Note: the PDK is modified. The flow below ran on IHP SG13G2 with a modified .lib file, in which the cells' delays, pin capacitances and power were randomly rescaled. The results are therefore not those of the original IHP SG13G2. The other PDK files (.lef, .gds, wire RC) are unchanged.

### config.mk
export PLATFORM = ihp-sg13g2
export DESIGN_NAME = id_ex_stage
export DESIGN_NICKNAME = d
export VERILOG_FILES = /design/src/rtl/id_ex_stage_pkg.sv /design/src/rtl/id_ex_stage_load_use_detect.sv /design/src/rtl/id_ex_stage.sv
export SDC_FILE = /design/constraint.sdc
export NUM_CORES = 1
export LEC_CHECK = 0
export BUFFER_PORTS_ARGS = -buffer_cell sg13g2_buf_1
export CAP_MARGIN = 0
export CORE_MARGIN = 20
export CORE_UTILIZATION = 49
export DETAILED_ROUTE_END_ITERATION = 6
export LIB_FILES = /design/modified/sg13g2_stdcell_typ_1p20V_25C.lib
export PLACE_DENSITY_LB_ADDON = 0.05
export SYNTH_ARGS = -nofsm -noshare
export SYNTH_HDL_FRONTEND = slang
export SYNTH_SLANG_ARGS = --single-unit
### constraint.sdc
create_clock -name clk -period 2.4 [get_ports clk]
set_input_delay 0.48 -clock clk [delete_from_list [all_inputs] [get_ports clk]]
set_output_delay 0.48 -clock clk [all_outputs]
set_load 0.1 [all_outputs]
### src/rtl/id_ex_stage_pkg.sv
// id_ex_stage_pkg: shared encodings and EX-control bundle for the ID/EX pipeline register.
package id_ex_stage_pkg;

    localparam int ALUOP_W = 4;

    typedef enum logic [1:0] {
        REGDST_RT = 2'b00,
        REGDST_RD = 2'b01,
        REGDST_RA = 2'b10
    } regdst_e;

    typedef enum logic [1:0] {
        WB_ALU = 2'b00,
        WB_MEM = 2'b01,
        WB_PC4 = 2'b10
    } memtoreg_e;

    typedef struct packed {
        logic [ALUOP_W-1:0] alu_op;
        logic               alu_src1;
        logic               alu_src2;
        logic [1:0]         reg_dst;
        logic               mem_read;
        logic               mem_write;
        logic [1:0]         mem_to_reg;
        logic               reg_write;
        logic               branch;
    } ex_ctrl_t;

    typedef struct packed {
        ex_ctrl_t    ctrl;
        logic [31:0] pc_plus4;
        logic [31:0] rs_data;
        logic [31:0] rt_data;
        logic [31:0] imm_ext;
        logic [4:0]  rs;
        logic [4:0]  rt;
        logic [4:0]  rd;
        logic [4:0]  shamt;
    } ex_reg_t;

    localparam ex_ctrl_t CTRL_BUBBLE = '0;

endpackage

### src/rtl/id_ex_stage_load_use_detect.sv
// load_use_detect: flags an ID instruction that reads the register a load in EX is writing.
module load_use_detect
    import id_ex_stage_pkg::*;
(
    input  logic       ex_MemRead,
    input  logic [4:0] ex_rt,
    input  logic [4:0] id_rs,
    input  logic [4:0] id_rt,
    output logic       load_use
);

    assign load_use = ex_MemRead & (ex_rt != 5'd0) & ((ex_rt == id_rs) | (ex_rt == id_rt));

endmodule

### src/rtl/id_ex_stage.sv
// id_ex_stage: ID/EX pipeline register with load-use stall, flush bubbles and an optional
// bubble counter enabled by ID_EX_BUBBLE_CNT_EN.
module id_ex_stage
    import id_ex_stage_pkg::*;
(
    input  logic               clk,
    input  logic               reset,
    input  logic [ALUOP_W-1:0] id_ALUOp,
    input  logic               id_ALUSrc1,
    input  logic               id_ALUSrc2,
    input  logic [1:0]         id_RegDst,
    input  logic               id_MemRead,
    input  logic               id_MemWrite,
    input  logic [1:0]         id_MemtoReg,
    input  logic               id_RegWrite,
    input  logic               id_Branch,
    input  logic [31:0]        id_pc_plus4,
    input  logic [31:0]        id_rs_data,
    input  logic [31:0]        id_rt_data,
    input  logic [31:0]        id_imm_ext,
    input  logic [4:0]         id_rs,
    input  logic [4:0]         id_rt,
    input  logic [4:0]         id_rd,
    input  logic [4:0]         id_shamt,
    input  logic               flush,
    output logic [ALUOP_W-1:0] ex_ALUOp,
    output logic               ex_ALUSrc1,
    output logic               ex_ALUSrc2,
    output logic [1:0]         ex_RegDst,
    output logic               ex_MemRead,
    output logic               ex_MemWrite,
    output logic [1:0]         ex_MemtoReg,
    output logic               ex_RegWrite,
    output logic               ex_Branch,
    output logic [31:0]        ex_pc_plus4,
    output logic [31:0]        ex_rs_data,
    output logic [31:0]        ex_rt_data,
    output logic [31:0]        ex_imm_ext,
    output logic [4:0]         ex_rs,
    output logic [4:0]         ex_rt,
    output logic [4:0]         ex_rd,
    output logic [4:0]         ex_shamt,
    output logic               stall_if_id,
    output logic [31:0]        bubble_count
);

    ex_reg_t ex_d, ex_q, id_bundle, bubble;
    logic    load_use, insert_bubble;

    load_use_detect u_lud (
        .ex_MemRead (ex_q.ctrl.mem_read),
        .ex_rt      (ex_q.rt),
        .id_rs      (id_rs),
        .id_rt      (id_rt),
        .load_use   (load_use)
    );

    assign id_bundle = {id_ALUOp, id_ALUSrc1, id_ALUSrc2, id_RegDst, id_MemRead, id_MemWrite,
                        id_MemtoReg, id_RegWrite, id_Branch, id_pc_plus4, id_rs_data, id_rt_data,
                        id_imm_ext, id_rs, id_rt, id_rd, id_shamt};
    assign bubble        = {CTRL_BUBBLE, {($bits(ex_reg_t) - $bits(ex_ctrl_t)){1'b0}}};
    assign insert_bubble = flush | load_use;
    assign ex_d          = insert_bubble ? bubble : id_bundle;
    // a flush wins over the stall so the branch target can load into the PC
    assign stall_if_id   = load_use & ~flush & ~reset;

    always_ff @(posedge clk) begin
        if (reset) ex_q <= '0;
        else       ex_q <= ex_d;
    end

    assign ex_ALUOp    = ex_q.ctrl.alu_op;
    assign ex_ALUSrc1  = ex_q.ctrl.alu_src1;
    assign ex_ALUSrc2  = ex_q.ctrl.alu_src2;
    assign ex_RegDst   = ex_q.ctrl.reg_dst;
    assign ex_MemRead  = ex_q.ctrl.mem_read;
    assign ex_MemWrite = ex_q.ctrl.mem_write;
    assign ex_MemtoReg = ex_q.ctrl.mem_to_reg;
    assign ex_RegWrite = ex_q.ctrl.reg_write;
    assign ex_Branch   = ex_q.ctrl.branch;
    assign ex_pc_plus4 = ex_q.pc_plus4;
    assign ex_rs_data  = ex_q.rs_data;
    assign ex_rt_data  = ex_q.rt_data;
    assign ex_imm_ext  = ex_q.imm_ext;
    assign ex_rs       = ex_q.rs;
    assign ex_rt       = ex_q.rt;
    assign ex_rd       = ex_q.rd;
    assign ex_shamt    = ex_q.shamt;

`ifdef ID_EX_BUBBLE_CNT_EN
    logic [31:0] bubble_cnt_d, bubble_cnt_q;

    assign bubble_cnt_d = (insert_bubble && bubble_cnt_q != '1) ? bubble_cnt_q + 32'd1 : bubble_cnt_q;

    always_ff @(posedge clk) begin
        if (reset) bubble_cnt_q <= '0;
        else       bubble_cnt_q <= bubble_cnt_d;
    end

    assign bubble_count = bubble_cnt_q;
`else
    assign bubble_count = '0;
`endif

endmodule

### ihp-sg13g2_excerpts/config.mk
# Some lines of ihp-sg13g2/config.mk
# The design's config.mk overrides what is set with ?=.
export DONT_USE_CELLS += \
sg13g2_lgcp_1 \
sg13g2_sighold \
sg13g2_slgcp_1 \
sg13g2_dfrbp_2
export CORE_MARGIN ?= 17.5
export PLACE_DENSITY ?= 0.65
export MIN_ROUTING_LAYER    ?= Metal2
export MAX_ROUTING_LAYER    ?= Metal5
### ihp-sg13g2_excerpts/tech.lef
# Some lines of ihp-sg13g2/lef/sg13g2_tech.lef
LAYER Metal1
  TYPE ROUTING ;
  DIRECTION HORIZONTAL ;
  PITCH 0.42 ;
  WIDTH 0.16 ;
END Metal1
LAYER Metal2
  TYPE ROUTING ;
  DIRECTION VERTICAL ;
  PITCH 0.48 ;
  WIDTH 0.20 ;
END Metal2
LAYER Metal3
  TYPE ROUTING ;
  DIRECTION HORIZONTAL ;
  PITCH 0.42 ;
  WIDTH 0.20 ;
END Metal3
LAYER Metal4
  TYPE ROUTING ;
  DIRECTION VERTICAL ;
  PITCH 0.48 ;
  WIDTH 0.20 ;
END Metal4
LAYER Metal5
  TYPE ROUTING ;
  DIRECTION HORIZONTAL ;
  PITCH 0.42 ;
  WIDTH 0.20 ;
END Metal5
# Some lines of ihp-sg13g2/lef/sg13g2_stdcell.lef
SITE CoreSite
  CLASS CORE ;
  SIZE 0.48 BY 3.78 ;
END CoreSite
### ihp-sg13g2_excerpts/setRC.tcl
# Some lines of ihp-sg13g2/setRC.tcl
# kohm/um and pF/um, for estimates until the routed wires are extracted.
set_layer_rc -layer Metal2 -resistance 2.53519E-03 -capacitance 1.69121E-04
set_layer_rc -layer Metal3 -resistance 1.54329E-03 -capacitance 1.82832E-04
set_layer_rc -layer Metal4 -resistance 6.31424E-04 -capacitance 1.66454E-04
set_layer_rc -layer Metal5 -resistance 6.84051E-04 -capacitance 8.57431E-05
set_wire_rc -signal -resistance 2.07259E-03 -capacitance 1.73072E-04
set_wire_rc -clock -resistance 2.48603E-03 -capacitance 1.44812E-04
### ihp-sg13g2_excerpts/modified/cells.lib
/* modified .lib: these are not the original PDK's values */
/* An excerpt, not the whole library; the values are the modified ones that the flow read. It holds,
   for a selection of cell families, the type with the most total area after synthesis (run 1). Some
   cells of the worst setup path after layout (run 1) are included. Delay tables are given for some
   arcs of that path, cut to the rows and columns near its slews and loads. Where several tables fit
   an arc's edges, the slowest sets its delay; tables that set no delay on this path are left out.
   Further tables are examples, with their first few index points only. Everything else is left out.
   */
/* /design/modified/sg13g2_stdcell_typ_1p20V_25C.lib (modified) */
library (sg13g2_stdcell_typ_1p20V_25C) {
  delay_model : table_lookup;
  capacitive_load_unit (1,pf);
  leakage_power_unit : "1pW";
  time_unit : "1ns";
  voltage_unit : "1V";
  nom_voltage : 1.2;
  power_lut_template (POWER_7x7ds1) {
    variable_1 : input_transition_time;
    variable_2 : total_output_net_capacitance;
  }
  lu_table_template (TIMING_DELAY_7x7ds1) {
    variable_1 : input_net_transition;
    variable_2 : total_output_net_capacitance;
  }
  power_lut_template (passive_POWER_7x1ds1) {
    variable_1 : input_transition_time;
  }
  cell (sg13g2_a22oi_1) {
    area : 10.8486;
    cell_leakage_power : 106.926;
    pin (Y) {
      direction : "output";
      function : "!((A1*A2)+(B1*B2))";
      timing () {
        related_pin : "B1";
        timing_sense : negative_unate;
        timing_type : combinational;
        when : "(A1 * !A2)";
        cell_fall (TIMING_DELAY_7x7ds1) {
          index_1 ("0.0966, 0.174, 0.3294");
          index_2 ("0.001, 0.0234");
          values ( \
            "0.072232, 0.18845", \
            "0.0896321, 0.223505", \
            "0.113168, 0.280947" \
          );
        }
      }
    }
    pin (A1) {
      direction : "input";
      capacitance : 0.00344501;
      rise_capacitance : 0.00341943;
      fall_capacitance : 0.00347058;
    }
    pin (A2) {
      direction : "input";
      capacitance : 0.00343622;
      rise_capacitance : 0.00349324;
      fall_capacitance : 0.00337921;
    }
    pin (B1) {
      direction : "input";
      capacitance : 0.00337204;
      rise_capacitance : 0.00352431;
      fall_capacitance : 0.00321978;
    }
    pin (B2) {
      direction : "input";
      capacitance : 0.00334708;
      rise_capacitance : 0.00341746;
      fall_capacitance : 0.00327672;
    }
  }
  cell (sg13g2_buf_1) {
    area : 7.2576;
    cell_leakage_power : 118.039;
    pin (X) {
      direction : "output";
      function : "A";
      timing () {
        related_pin : "A";
        timing_sense : positive_unate;
        timing_type : combinational;
        cell_rise (TIMING_DELAY_7x7ds1) {
          index_1 ("0.0186, 0.0966, 0.174");
          index_2 ("0.039, 0.0648, 0.108");
          values ( \
            "0.14618, 0.212353, 0.322891", \
            "0.177445, 0.243515, 0.354222", \
            "0.197196, 0.263377, 0.373936" \
          );
        }
        cell_fall (TIMING_DELAY_7x7ds1) {
          index_1 ("0.0186, 0.0966");
          index_2 ("0.001, 0.0234, 0.039");
          values ( \
            "0.0484824, 0.0992597, 0.131352", \
            "0.0786428, 0.130765, 0.162918" \
          );
        }
      }
    }
    pin (A) {
      direction : "input";
      capacitance : 0.00215022;
      rise_capacitance : 0.00217809;
      fall_capacitance : 0.00212235;
    }
  }
  cell (sg13g2_dfrbpq_1) {
    area : 48.9888;
    cell_leakage_power : 546.252;
    pin (Q) {
      direction : "output";
      function : "IQ";
      timing () {
        related_pin : "CLK";
        timing_sense : non_unate;
        timing_type : rising_edge;
        cell_rise (TIMING_DELAY_7x7ds1) {
          index_1 ("0.0186, 0.0966, 0.174");
          index_2 ("0.001, 0.0234");
          values ( \
            "0.115671, 0.163951", \
            "0.143473, 0.192179", \
            "0.162468, 0.211085" \
          );
        }
      }
    }
    pin (CLK) {
      direction : "input";
      capacitance : 0.00393295;
      rise_capacitance : 0.00421648;
      fall_capacitance : 0.00360216;
      internal_power () {
        rise_power (passive_POWER_7x1ds1) {
          index_1 ("0.0186, 0.0966");
          values ( \
            "0.0082851, 0.00799537" \
          );
        }
      }
    }
    pin (D) {
      direction : "input";
      capacitance : 0.00201586;
      rise_capacitance : 0.00200153;
      fall_capacitance : 0.0020302;
    }
    pin (RESET_B) {
      direction : "input";
      capacitance : 0.00722306;
      rise_capacitance : 0.00723716;
      fall_capacitance : 0.0072113;
    }
    ff (IQ,IQN) {
      clear : "RESET_B'";
      clocked_on : "CLK";
      next_state : "D";
    }
  }
  cell (sg13g2_inv_1) {
    area : 5.4432;
    cell_leakage_power : 79.384;
    pin (Y) {
      direction : "output";
      function : "!(A)";
      timing () {
        related_pin : "A";
        timing_sense : negative_unate;
        timing_type : combinational;
        cell_rise (TIMING_DELAY_7x7ds1) {
          index_1 ("0.0186, 0.0966, 0.174");
          index_2 ("0.001, 0.0234, 0.039");
          values ( \
            "0.024472, 0.101027, 0.152483", \
            "0.0474017, 0.151581, 0.205087", \
            "0.0588566, 0.191626, 0.251372" \
          );
        }
      }
      internal_power () {
        related_pin : "A";
        rise_power (POWER_7x7ds1) {
          index_1 ("0.0186, 0.0966");
          index_2 ("0.001, 0.0234, 0.039");
          values ( \
            "0.00107804, 0.0013863, 0.00138206", \
            "0.00107772, 0.0012147, 0.00126913" \
          );
        }
      }
    }
    pin (A) {
      direction : "input";
      capacitance : 0.00367034;
      rise_capacitance : 0.00373658;
      fall_capacitance : 0.00360411;
    }
  }
  cell (sg13g2_nor2_2) {
    area : 10.8864;
    cell_leakage_power : 189.082;
    pin (Y) {
      direction : "output";
      function : "!(A+B)";
      internal_power () {
        related_pin : "B";
        rise_power (POWER_7x7ds1) {
          index_1 ("0.0186, 0.0966");
          index_2 ("0.001, 0.0234, 0.039");
          values ( \
            "0.00327482, 0.0038977, 0.0039741", \
            "0.00323762, 0.00345942, 0.00354627" \
          );
        }
      }
    }
    pin (A) {
      direction : "input";
      capacitance : 0.00562922;
      rise_capacitance : 0.00558487;
      fall_capacitance : 0.00567357;
    }
    pin (B) {
      direction : "input";
      capacitance : 0.00543619;
      rise_capacitance : 0.00557859;
      fall_capacitance : 0.00529378;
    }
  }
  cell (sg13g2_nor4_2) {
    area : 21.7728;
    pin (Y) {
      direction : "output";
      function : "!(A+B+C+D)";
      timing () {
        related_pin : "D";
        timing_sense : negative_unate;
        timing_type : combinational;
        cell_rise (TIMING_DELAY_7x7ds1) {
          index_1 ("0.0966, 0.174");
          index_2 ("0.001, 0.0468, 0.078");
          values ( \
            "0.107306, 0.453258, 0.683185", \
            "0.129468, 0.487117, 0.71682" \
          );
        }
      }
    }
    pin (A) {
      direction : "input";
      capacitance : 0.00558611;
      rise_capacitance : 0.00552158;
      fall_capacitance : 0.00565064;
    }
    pin (B) {
      direction : "input";
      capacitance : 0.00554565;
      rise_capacitance : 0.00552882;
      fall_capacitance : 0.00556246;
    }
    pin (C) {
      direction : "input";
      capacitance : 0.0055019;
      rise_capacitance : 0.00552915;
      fall_capacitance : 0.00547465;
    }
    pin (D) {
      direction : "input";
      capacitance : 0.00536795;
      rise_capacitance : 0.00554712;
      fall_capacitance : 0.00518878;
    }
  }
  cell (sg13g2_o21ai_1) {
    area : 9.072;
    cell_leakage_power : 101.312;
    pin (Y) {
      direction : "output";
      function : "!((A1+A2)*B1)";
      timing () {
        related_pin : "A1";
        timing_sense : negative_unate;
        timing_type : combinational;
        cell_rise (TIMING_DELAY_7x7ds1) {
          index_1 ("0.0186, 0.0966, 0.174");
          index_2 ("0.001, 0.0234");
          values ( \
            "0.0721888, 0.241517", \
            "0.102976, 0.276515", \
            "0.122995, 0.306466" \
          );
        }
      }
    }
    pin (A1) {
      direction : "input";
      capacitance : 0.00431558;
      rise_capacitance : 0.00443415;
      fall_capacitance : 0.00419702;
    }
    pin (A2) {
      direction : "input";
      capacitance : 0.00427597;
      rise_capacitance : 0.00451525;
      fall_capacitance : 0.00403668;
    }
    pin (B1) {
      direction : "input";
      capacitance : 0.00410833;
      rise_capacitance : 0.00422351;
      fall_capacitance : 0.00399314;
    }
  }
  cell (sg13g2_or4_1) {
    area : 14.5152;
    cell_leakage_power : 91.8407;
    pin (X) {
      direction : "output";
      function : "(A+B+C+D)";
      timing () {
        related_pin : "A";
        timing_sense : positive_unate;
        timing_type : combinational;
        cell_rise (TIMING_DELAY_7x7ds1) {
          index_1 ("0.0186, 0.0966, 0.174");
          index_2 ("0.001, 0.0234");
          values ( \
            "0.068901, 0.139935", \
            "0.112843, 0.18372", \
            "0.143207, 0.215344" \
          );
        }
      }
    }
    pin (A) {
      direction : "input";
      capacitance : 0.00359711;
      rise_capacitance : 0.00361542;
      fall_capacitance : 0.00357881;
    }
    pin (B) {
      direction : "input";
      capacitance : 0.00347104;
      rise_capacitance : 0.00351983;
      fall_capacitance : 0.00342226;
    }
    pin (C) {
      direction : "input";
      capacitance : 0.0034255;
      rise_capacitance : 0.00349636;
      fall_capacitance : 0.00335465;
    }
    pin (D) {
      direction : "input";
      capacitance : 0.00331138;
      rise_capacitance : 0.00345633;
      fall_capacitance : 0.00316643;
    }
  }
  cell (sg13g2_tiehi) {
    area : 7.2576;
    cell_leakage_power : 65.6147;
    pin (L_HI) {
      direction : "output";
      function : "1";
    }
  }
  cell (sg13g2_xor2_1) {
    area : 14.5152;
    cell_leakage_power : 121.979;
    pin (X) {
      direction : "output";
      function : "(A^B)";
      timing () {
        related_pin : "B";
        timing_sense : positive_unate;
        timing_type : combinational;
        when : "!A";
        cell_fall (TIMING_DELAY_7x7ds1) {
          index_1 ("0.0186, 0.0966, 0.174");
          index_2 ("0.001, 0.0234, 0.039");
          values ( \
            "0.0728681, 0.127688, 0.15936", \
            "0.10096, 0.157081, 0.189023", \
            "0.12009, 0.177622, 0.209948" \
          );
        }
      }
    }
    pin (A) {
      direction : "input";
      capacitance : 0.00580272;
      rise_capacitance : 0.00587179;
      fall_capacitance : 0.00573365;
    }
    pin (B) {
      direction : "input";
      capacitance : 0.00518697;
      rise_capacitance : 0.00526894;
      fall_capacitance : 0.00510499;
    }
  }
}
(results with the modified .lib)
==> Cells and area after synthesis (run 1), for the excerpt's cell types <==
{ "synth_cell_usage": {"columns": ["lib_cell", "count", "area_um2"], "rows": [
  ["dfrbpq_1", 162, 7936.2],
  ["inv_1", 162, 881.8],
  ["nor2_2", 80, 870.9],
  ["buf_1", 32, 232.2],
  ["xor2_1", 10, 145.2],
  ["o21ai_1", 2, 18.1],
  ["or4_1", 1, 14.5],
  ["a22oi_1", 1, 10.8],
  ["tiehi", 1, 7.3],
  ["types not in the excerpt (8)", 107, 959.8],
  ["total", 558, 11076.9]
]} }

==> Cell delays on the worst setup path of the routed design (run 1) <==
Extracted parasitics: loads include the wires, and delays are computed at the effective capacitance, not at the whole load.
{ "layout_launch": {"path_kind": "input to output", "input_arrival_ns": 0.4800} }
{ "layout_path_arcs": {"columns": ["lib_cell", "pins", "edges", "wire_delay_in_ns", "in_slew_ns", "fanout", "load_cap_pF", "arc_delay_ns"], "rows": [
  ["buf_1", "A to X", "fall to fall", 0.0000, 0.0001, 2, 0.0108, 0.0633],
  ["xor2_1", "B to X", "fall to fall", 0.0001, 0.0382, 1, 0.0043, 0.0880],
  ["nor3_1", "A to Y", "fall to rise", 0.0000, 0.0462, 1, 0.0058, 0.1592],
  ["a22oi_1", "B1 to Y", "rise to fall", 0.0001, 0.1374, 2, 0.0112, 0.1386],
  ["nor4_2", "D to Y", "fall to rise", 0.0001, 0.1074, 1, 0.0043, 0.1352],
  ["buf_1", "A to X", "rise to rise", 0.0000, 0.1319, 1, 0.1050, 0.3542]
]} }
{ "layout_capture": {"arrival_time_ns": 1.4207, "required_ns": 1.9200, "slack_ns": 0.4993} }

(results with the modified .lib)
==> metrics.md, run 1 <==
| Metric | Value |
|---|---|
| Run status | finished with violations |
| Violated checks | fanout limit |
| Synth top area cells | dfrbpq_1 72%, inv_1 8.0%, nor2_2 7.9%, nor2_1 5.6%, buf_1 2.1% |
| Antenna violations before repair | 0 |
| Worst-Margin Slew | 0.430 ns |
| Drt pass-1 iters | 4 |
| H-tree Lvls | 5 |
| Gate power share | 0.107 |
| Post-CTS Resized | 0 |
| Fin crit period | 1.90 ns |
| CTS tree | done |
| DR iter-0 viols | 145 |
| Most common flop cell mapped by yosys | dfrbpq_1 |
| Min-delay worst type | in -> reg |
| CTS root buf | buf_8 |
| PD cells | 443 nW/um2 |
| Slew Limit Fails | 0 |
| Ports | 360 |
| Global-route wire length before repair | 36.9 mm |
| Number of synthesized register bits | 162 |
| Synth cell count leaders | 162 x dfrbpq_1, 162 x inv_1, 85 x nor2_1, 80 x nor2_2, 32 x buf_1 |
| Dpl hpwl | 21.9 mm |
| Switching part of the total power | 0.225 |
| Die Height | 190 um |
| Wire length on Metal2 | 14.0 mm |
| Leak pwr | 526 nW |
| Routed WL | 26.0 mm |
| Via/cell ratio | 3.87 |
| Clock Path Buffers | 3 |
| Routed wl Metal3 | 11.7 mm |
| Util after Layout | 0.727 |
| Routed Antenna Nets | 0 |
| Tap Count | 0 |
| Ys Warns | 1 |
| Pin count of the biggest net entering global routing | 17 |
| Top sig layer | Metal5 |
| Netlist area before placement | 11100 um2 |
| Max VDD drop | 7870 uV |
| Fraction of layout cells with a size suffix above 1 | 0.119 |
| Clock Sinks | 162 |
| Worst rel slew slack | 0.828 |
| Post-route DRC | 0 |
| Total track usage | 0.0966 |
| Setup_tns | 0 ns |
| Final net count | 1270 |
| WS Path Type | in -> out |
| Clk slew on worst S/H paths | 0.03 ns |
| Post-synth top area share | 0.716 |
| Post-CTS setup buffer count | 0 |
| Skew final | 0.00299 ns |
| Die Width | 190 um |
| Reg-to-reg slack, setup | 0.95 ns |
| Worst-path fanout max | 2 |
| Number of max-fanout violations in the final report | 1 |
| Final Cycle Share | 0.792 |
| Min Hold Slack | 0.295 ns |
| CP Capture Type | output pin |
| Type of origin of the critical path | primary input |
| Placer Congestion | 0.631 |
| Post-synthesis cell count | 558 |
| Num CTS Buffers | 49 |
| Switch Pwr | 1.60 mW |
| Core Footprint | 22100 um2 |
| Data arrival, critical path | 1.42 ns |
| DIE AREA | 36200 um2 |
| Number of diodes | 0 |
| Clock share of power | 0.492 |
| Reg power frac | 0.401 |
| CP Data Required Time | 1.92 ns |
| Final hold violations | 0 |
| Clock Latency Late Sink | 0.33 ns |
| Max Cap Viol | 0 |
| Fillers | 1028 |
| Total congestion overflow | 0 |
| Metal4 WL post-DR | 275 um |
| Synth-to-Final Area Change | 44.8% |
| Vias | 4279 |
| Netlist cell types | 17 |
| Cts hold-fix bufs | 0 |
| Core Rows | 39 |
| Synth area leader | dfrbpq_1 |
| RSZ-0062 raised after global routing | no |
| Setup-failing EPs final | 0 |
| Register area share after synthesis | 0.716 |
| Vias in the first global route | 4587 |
| Avg Cell Area, Syn | 19.9 um2 |
| Initial Util | 0.502 |
| WL per Instance | 23.5 um |
| Internal power | 5.51 mW |
| PortBufs | 327 |
| F_max | 0.526 GHz |
==> layer usage <==
| layer | vias up | track usage |
|---|---|---|
| Metal2 | 1695 | 0.243 |
| Metal1 | 2546 | - |
| Metal5 | - | 0 |
| Metal3 | 32 | 0.152 |
| Metal4 | 6 | 0.00124 |
==> stage by stage <==
step | worst slack [ns] | instance area [um2] | power (mW) | cells
after CTS | 0.502 | 16000 | 7.15 | 1105
final | 0.499 | 16000 | 7.11 | 1105
after floorplan | 0.260 | 12500 | 3.48 | 750
after detailed placement | 0.505 | 14500 | 3.63 | 1054
after global placement | 0.511 | 14500 | 3.62 | 1054
after global routing | 0.424 | 16000 | 7.32 | 1105
==> sequential cells by signal, indices dropped and copies added (netlist names) <==
signal       flops
ex_ALUSrc1       1
ex_ALUOp         4
ex_pc_plus4     32
ex_rs            5
ex_rt_data      32
ex_rt            5
ex_shamt         5
ex_MemWrite      1
ex_MemRead       1
ex_imm_ext      32
ex_ALUSrc2       1
ex_Branch        1
ex_MemtoReg      2
ex_RegDst        2
ex_RegWrite      1
ex_rs_data      32
ex_rd            5
==> power by group through the flow <==
| stage | logic, mW | registers, mW | clock network (mW) |
|---|---|---|---|
| after detailed placement | 0.756 | 2.87 | 0 |
| after CTS | 0.759 | 2.85 | 3.54 |
| after floorplan | 0.252 | 3.23 | 0 |
| after global routing | 0.804 | 2.85 | 3.66 |
| after global placement | 0.753 | 2.87 | 0 |
| final | 0.760 | 2.85 | 3.50 |
==> worst paths after layout <==
check / startpoint / endpoint / cells after the start
worst max-delay path: id_rs[0] / stall_if_id / 6
worst max register to register: ex_rt[0] / ex_pc_plus4[15] / 8
worst min register to register: ex_MemRead / ex_rs_data[6] / 5
worst min-delay path: id_imm_ext[28] / ex_imm_ext[28] / 3
==> logic make-up (layout without fill, tap and decap cells) <==
family / after synthesis / count (layout) / synth area share
and+or+nand+nor: 169 / 169 / 0.139
buffers and inverters: 212 / 567 / 0.128
AOI/OAI and AO/OA: 3 / 3 / 0.00262
other: 2 / 194 / 0.00131
xor gates and xnor gates: 10 / 10 / 0.0131
DFF: 162 / 162 / 0.716
==> final cells by class <==
type / count / area (um2) / area share
clock buffer: 49 / 1500 / 0.0938
multi-input combinational: 182 / 1720 / 0.107
inverter: 162 / 882 / 0.0550
tie: 194 / 1410 / 0.0878
clock inverter: 2 / 10.9 / 0.000679
timing repair buffer: 354 / 2580 / 0.161
sequential: 162 / 7940 / 0.495
==> worst max-delay path, stage by stage <==
cell and delay, ns:
buf_1 0.06, xor2_1 0.09, nor3_1 0.16, a22oi_1 0.14, nor4_2 0.14, buf_1 0.35
==> placed cells by master (no fill, tap or decap), types with 2 or more instances in the layout <==
master	count
buf_1	353
buf_8	33
tielo	32
nor2_2	80
o21ai_1	2
buf_16	16
tiehi	162
nor2_1	85
inv_1	164
dfrbpq_1	162
xor2_1	10
Note: power is estimated with default switching activity, not from simulation.
==> inputs of run 2 (changes only) <==
--- a/config.mk
+++ b/config.mk
@@ -8,7 +8,7 @@
 export BUFFER_PORTS_ARGS = -buffer_cell sg13g2_buf_1
 export CAP_MARGIN = 0
 export CORE_MARGIN = 20
-export CORE_UTILIZATION = 49
+export CORE_UTILIZATION = 46
 export DETAILED_ROUTE_END_ITERATION = 6
 export LIB_FILES = /design/modified/sg13g2_stdcell_typ_1p20V_25C.lib
 export PLACE_DENSITY_LB_ADDON = 0.05
==> constraint.sdc (replaced) <==
create_clock -name clk -period 2 [get_ports clk]
set_input_delay 0.4 -clock clk [delete_from_list [all_inputs] [get_ports clk]]
set_output_delay 0.4 -clock clk [all_outputs]
set_load 0.1 [all_outputs]
(results with the modified .lib)
==> run 2 against run 1 <==
Effect of this change: the run still ends with fanout limit unresolved; first-iteration DRC count is 28% lower; sequential share of layout area is 0.16 points lower; die area is 5.1% higher; critical path type is now reg -> out; critical endpoint unchanged.
==> metrics.md, run 2 (synthesis results as in run 1) <==
| Metric | Value |
|---|---|
| Worst slack, placed | 0.337 ns (-0.168 ns) |
| Reg2Reg Depth | 8 (unchanged) |
| Clk slew on worst S/H paths | 0.03 ns (about the same) |
| RSZ-0062 raised after global routing | no |
| Drt pass-1 iters | 4 (unchanged) |
| PortBufs | 327 (unchanged) |
| Multi-input gate area | 1720 um2 (unchanged) |
| Top sig layer | Metal4 |
| Final hold violations | 0 (unchanged) |
| Vias | 4189 (-2.1%) |
| Die Height | 195 um (+2.5%) |
| Die Width | 195 um (+2.5%) |
| Commonest non-fill, non-tap cell in the layout | buf_1 |
| Type of origin of the critical path | flip-flop |
| Launch point of the worst reg-to-reg path | ex_rt[0] |
| Initial Util | 0.474 (-0.0277) |
| Worst rel slew slack | 0.821 (-0.00727) |
| Vias in the first global route | 4550 (-0.81%) |
| H-tree Lvls | 5 (unchanged) |
| CTS root buf | buf_8 |
| Leak pwr | 610 nW (+16%) |
| Clock Latency Late Sink | 0.33 ns (about the same) |
| R2r endpoint | ex_rt_data[25] |
| Most frequent cells in the layout | 347 x buf_1, 164 x inv_1, 162 x dfrbpq_1, 162 x tiehi, 85 x nor2_1 |
| Setup-failing EPs final | 0 (unchanged) |
| Number of max-fanout violations in the final report | 1 (unchanged) |
| Routed wl Metal3 | 11.8 mm (+1.0%) |
| Num CTS Buffers | 49 (unchanged) |
| Final Cell Area | 16100 um2 (+0.32%) |
| Post-CTS Resized | 0 (unchanged) |
| Core Footprint | 23400 um2 (+5.9%) |
| Routed Antenna Nets | 0 (unchanged) |
| Metal4 WL post-DR | 177 um (-36%) |
| Global-route wire length before repair | 36.5 mm (-0.96%) |
| Core Rows | 40 (+2.6%) |
| CP Capture Type | output pin |
| Placer Congestion | 0.641 (+1.7%) |
| Clock Path Buffers | 3 (unchanged) |
| Total track usage | 0.0907 (-0.00586) |
| Max VDD drop | 5390 uV (-32%) |
| CP Data Required Time | 1.60 ns (-0.32 ns) |
| Final worst slack | 0.364 ns (-0.135 ns) |
| FF+latch area | 7940 um2 (unchanged) |
| Crit path to | stall_if_id |
| Violated checks | fanout limit |
| Ports | 360 (unchanged) |
| Final net count | 1275 (+0.39%) |
| Util after Layout | 0.689 (-0.0380) |
| Skew final | 0.00439 ns (+0.00140 ns) |
| Via/cell ratio | 3.77 (-2.5%) |
| Cts hold-fix bufs | 0 (unchanged) |
| Final Cycle Share | 0.818 |
| Post-route DRC | 0 (unchanged) |
| Clock Sinks | 162 (unchanged) |
| Fin crit period | 1.64 ns |
| PD cells | 531 nW/um2 (+20%) |
| Placed Area | 14600 um2 (+0.35%) |
| Crit path launch | ex_rt[0] |
| F_max | 0.611 GHz |
| Slew Limit Fails | 0 (unchanged) |
| Min-delay worst type | in -> reg |
| Routed WL | 25.7 mm (-1.2%) |
| Setup_tns | 0 ns (unchanged) |
| CTS tree | done |
| WL per Instance | 23.2 um (-1.6%) |
| DIE AREA | 38100 um2 (+5.1%) |
| Antenna violations before repair | 0 (unchanged) |
| Synth-to-Final Area Change | 45.3% |
| Fraction of layout cells with a size suffix above 1 | 0.129 (+0.00937) |
| Worst-Margin Slew | 0.448 ns (+0.0182 ns) |
| DR iter-0 viols | 104 (-28%) |
| Pin count of the biggest net entering global routing | 17 (unchanged) |
| Total congestion overflow | 0 (unchanged) |
| Tap Count | 0 (unchanged) |
| Post-CTS setup buffer count | 0 (unchanged) |
| Data arrival, critical path | 1.24 ns (-0.18 ns) |
| Fillers | 1147 (+12%) |
| Wire length on Metal2 | 13.7 mm (-2.3%) |
| Max Cap Viol | 0 (unchanged) |
| WS Path Type | reg -> out |
| Number of diodes | 0 (unchanged) |
| Worst-path fanout max | 4 (+2) |
| Reg-to-reg slack, setup | 0.64 ns (-0.31 ns) |
| Min Hold Slack | 0.215 ns (-0.0802 ns) |
| Dpl hpwl | 22.0 mm (+0.36%) |
| Run status | finished with violations |
==> run 2: cell types whose count changed in the layout (fill, tap and decap cells not counted) <==
cell,delta
buf_2,+12
buf_1,-6
buf_4,-1
==> run 2: cell type report <==
cell class	instances	share of cell area
sequential	162	0.493
timing repair buffer	359	0.163
multi-input combinational	182	0.107
clock buffer	49	0.0935
tie	194	0.0875
inverter	162	0.0548
clock inverter	2	0.000677
==> run 2: how the worst min path moves through the flow <==
| stage | startpoint | to | slack (ns) | cells after the start |
|---|---|---|---|---|
| after CTS | id_rt_data[2] | ex_rt_data[2] | 0.19 | 3 |
| final | id_Branch | ex_Branch | 0.22 | 3 |
| after global placement | id_rd[4] | ex_rd[4] | 0.55 | 3 |
| after global routing | id_imm_ext[1] | ex_imm_ext[1] | 0.18 | 3 |
| after floorplan | id_ALUOp[3] | ex_ALUOp[3] | 0.49 | 2 |
| after detailed placement | id_rt_data[18] | ex_rt_data[18] | 0.55 | 3 |
==> run 2: routing by layer <==
| metal | vias up | GRT usage |
|---|---|---|
| Metal1 | 2559 | - |
| Metal2 | 1606 | 0.220 |
| Metal3 | 24 | 0.149 |
| Metal4 | 0 | 0.00104 |
| Metal5 | - | 0 |
==> run 2: report_power, final <==
part           switching, mW  total (mW)  internal [mW]
registers             0.0198        3.42           3.40
logic                  0.759       0.916          0.157
clock network           1.14        4.20           3.06
total                   1.92        8.54           6.61
==> run 2: per-stage QoR <==
step	instances	total power [mW]
floorplan	750	4.17
global placement	1059	4.35
detailed placement	1059	4.36
CTS	1110	8.59
global route	1110	8.79
finish	1110	8.54
==> run 2: worst max-delay path: stages, from the launching register on <==
cell and delay, ns:
dfrbpq_1 0.16, xor2_1 0.10, nor3_1 0.14, a22oi_1 0.13, nor4_2 0.14, buf_2 0.24
==> inputs of run 3 (changes only) <==
--- a/config.mk
+++ b/config.mk
@@ -5,10 +5,11 @@
 export SDC_FILE = /design/constraint.sdc
 export NUM_CORES = 1
 export LEC_CHECK = 0
+export ABC_AREA = 1
 export BUFFER_PORTS_ARGS = -buffer_cell sg13g2_buf_1
 export CAP_MARGIN = 0
 export CORE_MARGIN = 20
-export CORE_UTILIZATION = 46
+export CORE_UTILIZATION = 42
 export DETAILED_ROUTE_END_ITERATION = 6
 export LIB_FILES = /design/modified/sg13g2_stdcell_typ_1p20V_25C.lib
 export PLACE_DENSITY_LB_ADDON = 0.05
==> constraint.sdc (replaced) <==
create_clock -name clk -period 1.4 [get_ports clk]
set_input_delay 0.28 -clock clk [delete_from_list [all_inputs] [get_ports clk]]
set_output_delay 0.28 -clock clk [all_outputs]
set_load 0.1 [all_outputs]
(results with the modified .lib)
==> run 3 against run 2 <==
Effect of this change: via count grew 14%; critical path type unchanged; largest power group unchanged; sequential share of layout area down 1.1 points; critical path depth increased by 2; the flow still finishes with violations (fanout limit); non-clock buffer count rose by 37; clock skew rose by 0.00050 ns; worst setup slack worse by 0.35 ns; cell count rose by 4.1%; sequential power is 43% higher; routed wire length increased by 8.1%; highest routed layer unchanged; worst hold slack worse by 0.13 ns; clock-buffer cell count did not move; clock power rose by 44%.
==> metrics.md, run 3 <==
| Metric | Value |
|---|---|
| Run status | finished with violations |
| Violated checks | fanout limit |
| Routed WL | 27.8 mm (+8.1%) |
| Synth-to-Final Area Change | 46.0% |
| Final worst slack | 0.0124 ns (-0.352 ns) |
| F_max | 0.721 GHz |
| PD cells | 742 nW/um2 (+40%) |
| Avg Cell Area, Syn | 19.3 um2 (-2.8%) |
| DR iter-0 viols | 156 (+50%) |
| Register area share after synthesis | 0.703 (-0.0136) |
| Leak pwr | 748 nW (+23%) |
| Type of origin of the critical path | flip-flop |
| Final hold violations | 0 (unchanged) |
| Reg2Reg Depth | 10 (+2) |
| Netlist area before placement | 11300 um2 (+1.9%) |
| Total congestion overflow | 0 (unchanged) |
| Synth area leader | dfrbpq_1 |
| Final Cycle Share | 0.991 |
| Routed wl Metal3 | 12.7 mm (+7.4%) |
| Final net count | 1321 (+3.6%) |
| CTS tree | done |
| Fraction of layout cells with a size suffix above 1 | 0.0623 (-0.0665) |
| Netlist cell types | 16 (-1) |
| Most common flop cell mapped by yosys | dfrbpq_1 |
| Initial Util | 0.435 (-0.0395) |
| Launch point of the worst reg-to-reg path | ex_rt[1] |
| CP Data Required Time | 1.12 ns (-0.48 ns) |
| Synth top area cells | dfrbpq_1 70%, nand3_1 13%, inv_1 8.0%, buf_1 3.0%, buf_8 1.9% |
| Slew Limit Fails | 0 (unchanged) |
| Ports | 360 (unchanged) |
| Min-delay worst type | in -> reg |
| Vias in the first global route | 5102 (+12%) |
| Slowest cell on the critical path | dfrbpq_2 |
| Skew final | 0.00489 ns (+0.000501 ns) |
| Pin count of the biggest net entering global routing | 17 (unchanged) |
| Placed cells | 1101 (+4.0%) |
| Clk slew on worst S/H paths | 0.03 ns (about the same) |
| WS Path Type | reg -> out |
| Synth cell count leaders | 166 x inv_1, 163 x nand3_1, 162 x dfrbpq_1, 47 x buf_1, 11 x buf_2 |
| Routed Antenna Nets | 0 (unchanged) |
| Post-synth top area share | 0.703 (-0.0136) |
| Critical path's largest stage delay | 0.16 ns (-0.08 ns) |
| Post-route DRC | 0 (unchanged) |
| R2r endpoint | ex_rs_data[26] |
| Placer Congestion | 0.633 (-1.3%) |
| Num CTS Buffers | 49 (unchanged) |
| Worst rel slew slack | 0.822 (+0.00113) |
| Dpl hpwl | 23.6 mm (+7.4%) |
| Cts hold-fix bufs | 0 (unchanged) |
| Core Footprint | 26000 um2 (+11%) |
| Die Width | 204 um (+4.5%) |
| Crit-path cells | xnor2_1, nor2b_2, nand2_1, nand2_2, nand3_1, inv_2, buf_16 |
| Max VDD drop | 13200 uV (+150%) |
| Clock Path Buffers | 3 (unchanged) |
| Min-Delay Startpoint | id_shamt[0] |
| Global-route wire length before repair | 40.0 mm (+9.5%) |
| Ys Warns | 1 (unchanged) |
| RSZ-0062 raised after global routing | yes |
| Tap Count | 0 (unchanged) |
| Reg-to-reg slack, setup | 0.24 ns (-0.40 ns) |
| Core Rows | 42 (+5.0%) |
| Post-route insts no fill | 1156 (+4.1%) |
| Metal4 WL post-DR | 176 um (-0.56%) |
| PortBufs | 327 (unchanged) |
| H-tree Lvls | 5 (unchanged) |
| Clock Sinks | 162 (unchanged) |
| CP Capture Type | output pin |
| WL per Instance | 24.0 um (+3.8%) |
| Number of max-fanout violations in the final report | 1 (unchanged) |
| Worst-path fanout max | 4 (unchanged) |
| Clock Latency Late Sink | 0.33 ns (about the same) |
| Via/cell ratio | 4.13 (+9.5%) |
| Drt pass-1 iters | 4 (unchanged) |
| Min Hold Slack | 0.0842 ns (-0.131 ns) |
| Max Cap Viol | 0 (unchanged) |
| CTS root buf | buf_8 |
| Hold endpoint | ex_shamt[0] |
| Crit path launch | ex_rt[1] |
| Wire length on Metal2 | 14.9 mm (+8.9%) |
| Number of synthesized register bits | 162 (unchanged) |
| Die Height | 204 um (+4.5%) |
| Data arrival, critical path | 1.11 ns (-0.13 ns) |
| Number of diodes | 0 (unchanged) |
| Most frequent cells in the layout | 381 x buf_1, 167 x inv_1, 163 x nand3_1 |
| Top-count cell post-synth | inv_1 |
| Post-synthesis cell count | 585 (+4.8%) |
| Worst Path Buf+Inv | 2 (+1) |
| Antenna violations before repair | 0 (unchanged) |
| Setup-failing EPs final | 0 (unchanged) |
| Vias | 4778 (+14%) |
| Setup_tns | 0 ns (unchanged) |
| Total track usage | 0.0891 (-0.00163) |
| Worst-Margin Slew | 0.445 ns (-0.00283 ns) |
| DIE AREA | 41600 um2 (+9.2%) |
| Fin crit period | 1.39 ns |
| Commonest non-fill, non-tap cell in the layout | buf_1 |
| Worst slack, placed | 0.0974 ns (-0.239 ns) |
| Worst hold stages | 3 (unchanged) |
| CP top delay family | simple AND/OR/NAND/NOR gates |
run 3: changes by cell type in the layout (fill, tap and decap cells not counted), moves of 3 or more:
cell      previous run  this run
nand2_1              0         7
xnor2_1              0        10
buf_1              347       381
dfrbpq_2             0         4
inv_1              164       167
xor2_1              10         0
nand3_1              0       163
nor2_2              80         0
dfrbpq_1           162       158
nor2_1              85         2
run 3: worst max path at each step:
stage / end / slack [ns] / cells past startpoint
finish: stall_if_id / 0.01 / 7
detailed placement: ex_rs_data[26] / 0.1 / 11
CTS: stall_if_id / 0.004 / 8
global placement: ex_rs_data[28] / 0.12 / 11
global route: stall_if_id / -0.1 / 7
floorplan: stall_if_id / 0.10 / 6
run 3: repair_timing:
item / CTS / global route
setup buffers: 0 / 4
resized for setup: 4 / 3
pin swaps: 0 / 4
setup endpoints to repair: 1 / 1
run 3: cells by family after synthesis:
| family | after synthesis | share of synthesized area |
|---|---|---|
| buffers and inverters | 234 | 0.142 |
| XOR/XNOR | 10 | 0.0129 |
| flip-flops | 162 | 0.703 |
| AND/OR/NAND/NOR | 177 | 0.141 |
| other | 2 | 0.00129 |
run 3: where the power goes:
part           internal [mW]  switching [mW]
clock                   4.37            1.66
sequential              4.86          0.0280
combinational          0.247            1.07
run 3: worst register-to-register path, stage delays in order, from the launching register on:
cell and delay, ns:
dfrbpq_2 0.16, xnor2_1 0.09, nor2b_2 0.15, nand2_1 0.06, nand2_2 0.04, buf_1 0.07, nand2_2 0.12, buf_1 0.13
buf_1 0.14, nand3_1 0.06, inv_1 0.04
run 3: final cells by class:
type                            count  area, um2
Inverter                          166        905
Timing Repair Buffer              396       2970
Sequential cell                   162       7940
Multi-Input combinational cell    187       1750
Tie cell                          194       1410
Fill cell                        1388       9500
Clock inverter                      2       10.9
Clock buffer                       49       1500
run 3: metrics by stage:
stage / power, mW / cell area [um2] / utilization
after global routing: 12.6 / 16500 / 0.635
after detailed placement: 6.23 / 14900 / 0.574
after floorplan: 5.93 / 12700 / -
after global placement: 6.22 / 14900 / 0.574
after CTS: 12.3 / 16400 / 0.632
final: 12.2 / 16500 / 0.635
run 3: per-layer routing:
metal | up-vias | global-route usage | part of all wire
Metal5 | - | 0 | 0
Metal4 | 0 | 0 | 0.0063
Metal3 | 32 | 0.146 | 0.46
Metal2 | 1938 | 0.218 | 0.54
Metal1 | 2808 | - | -
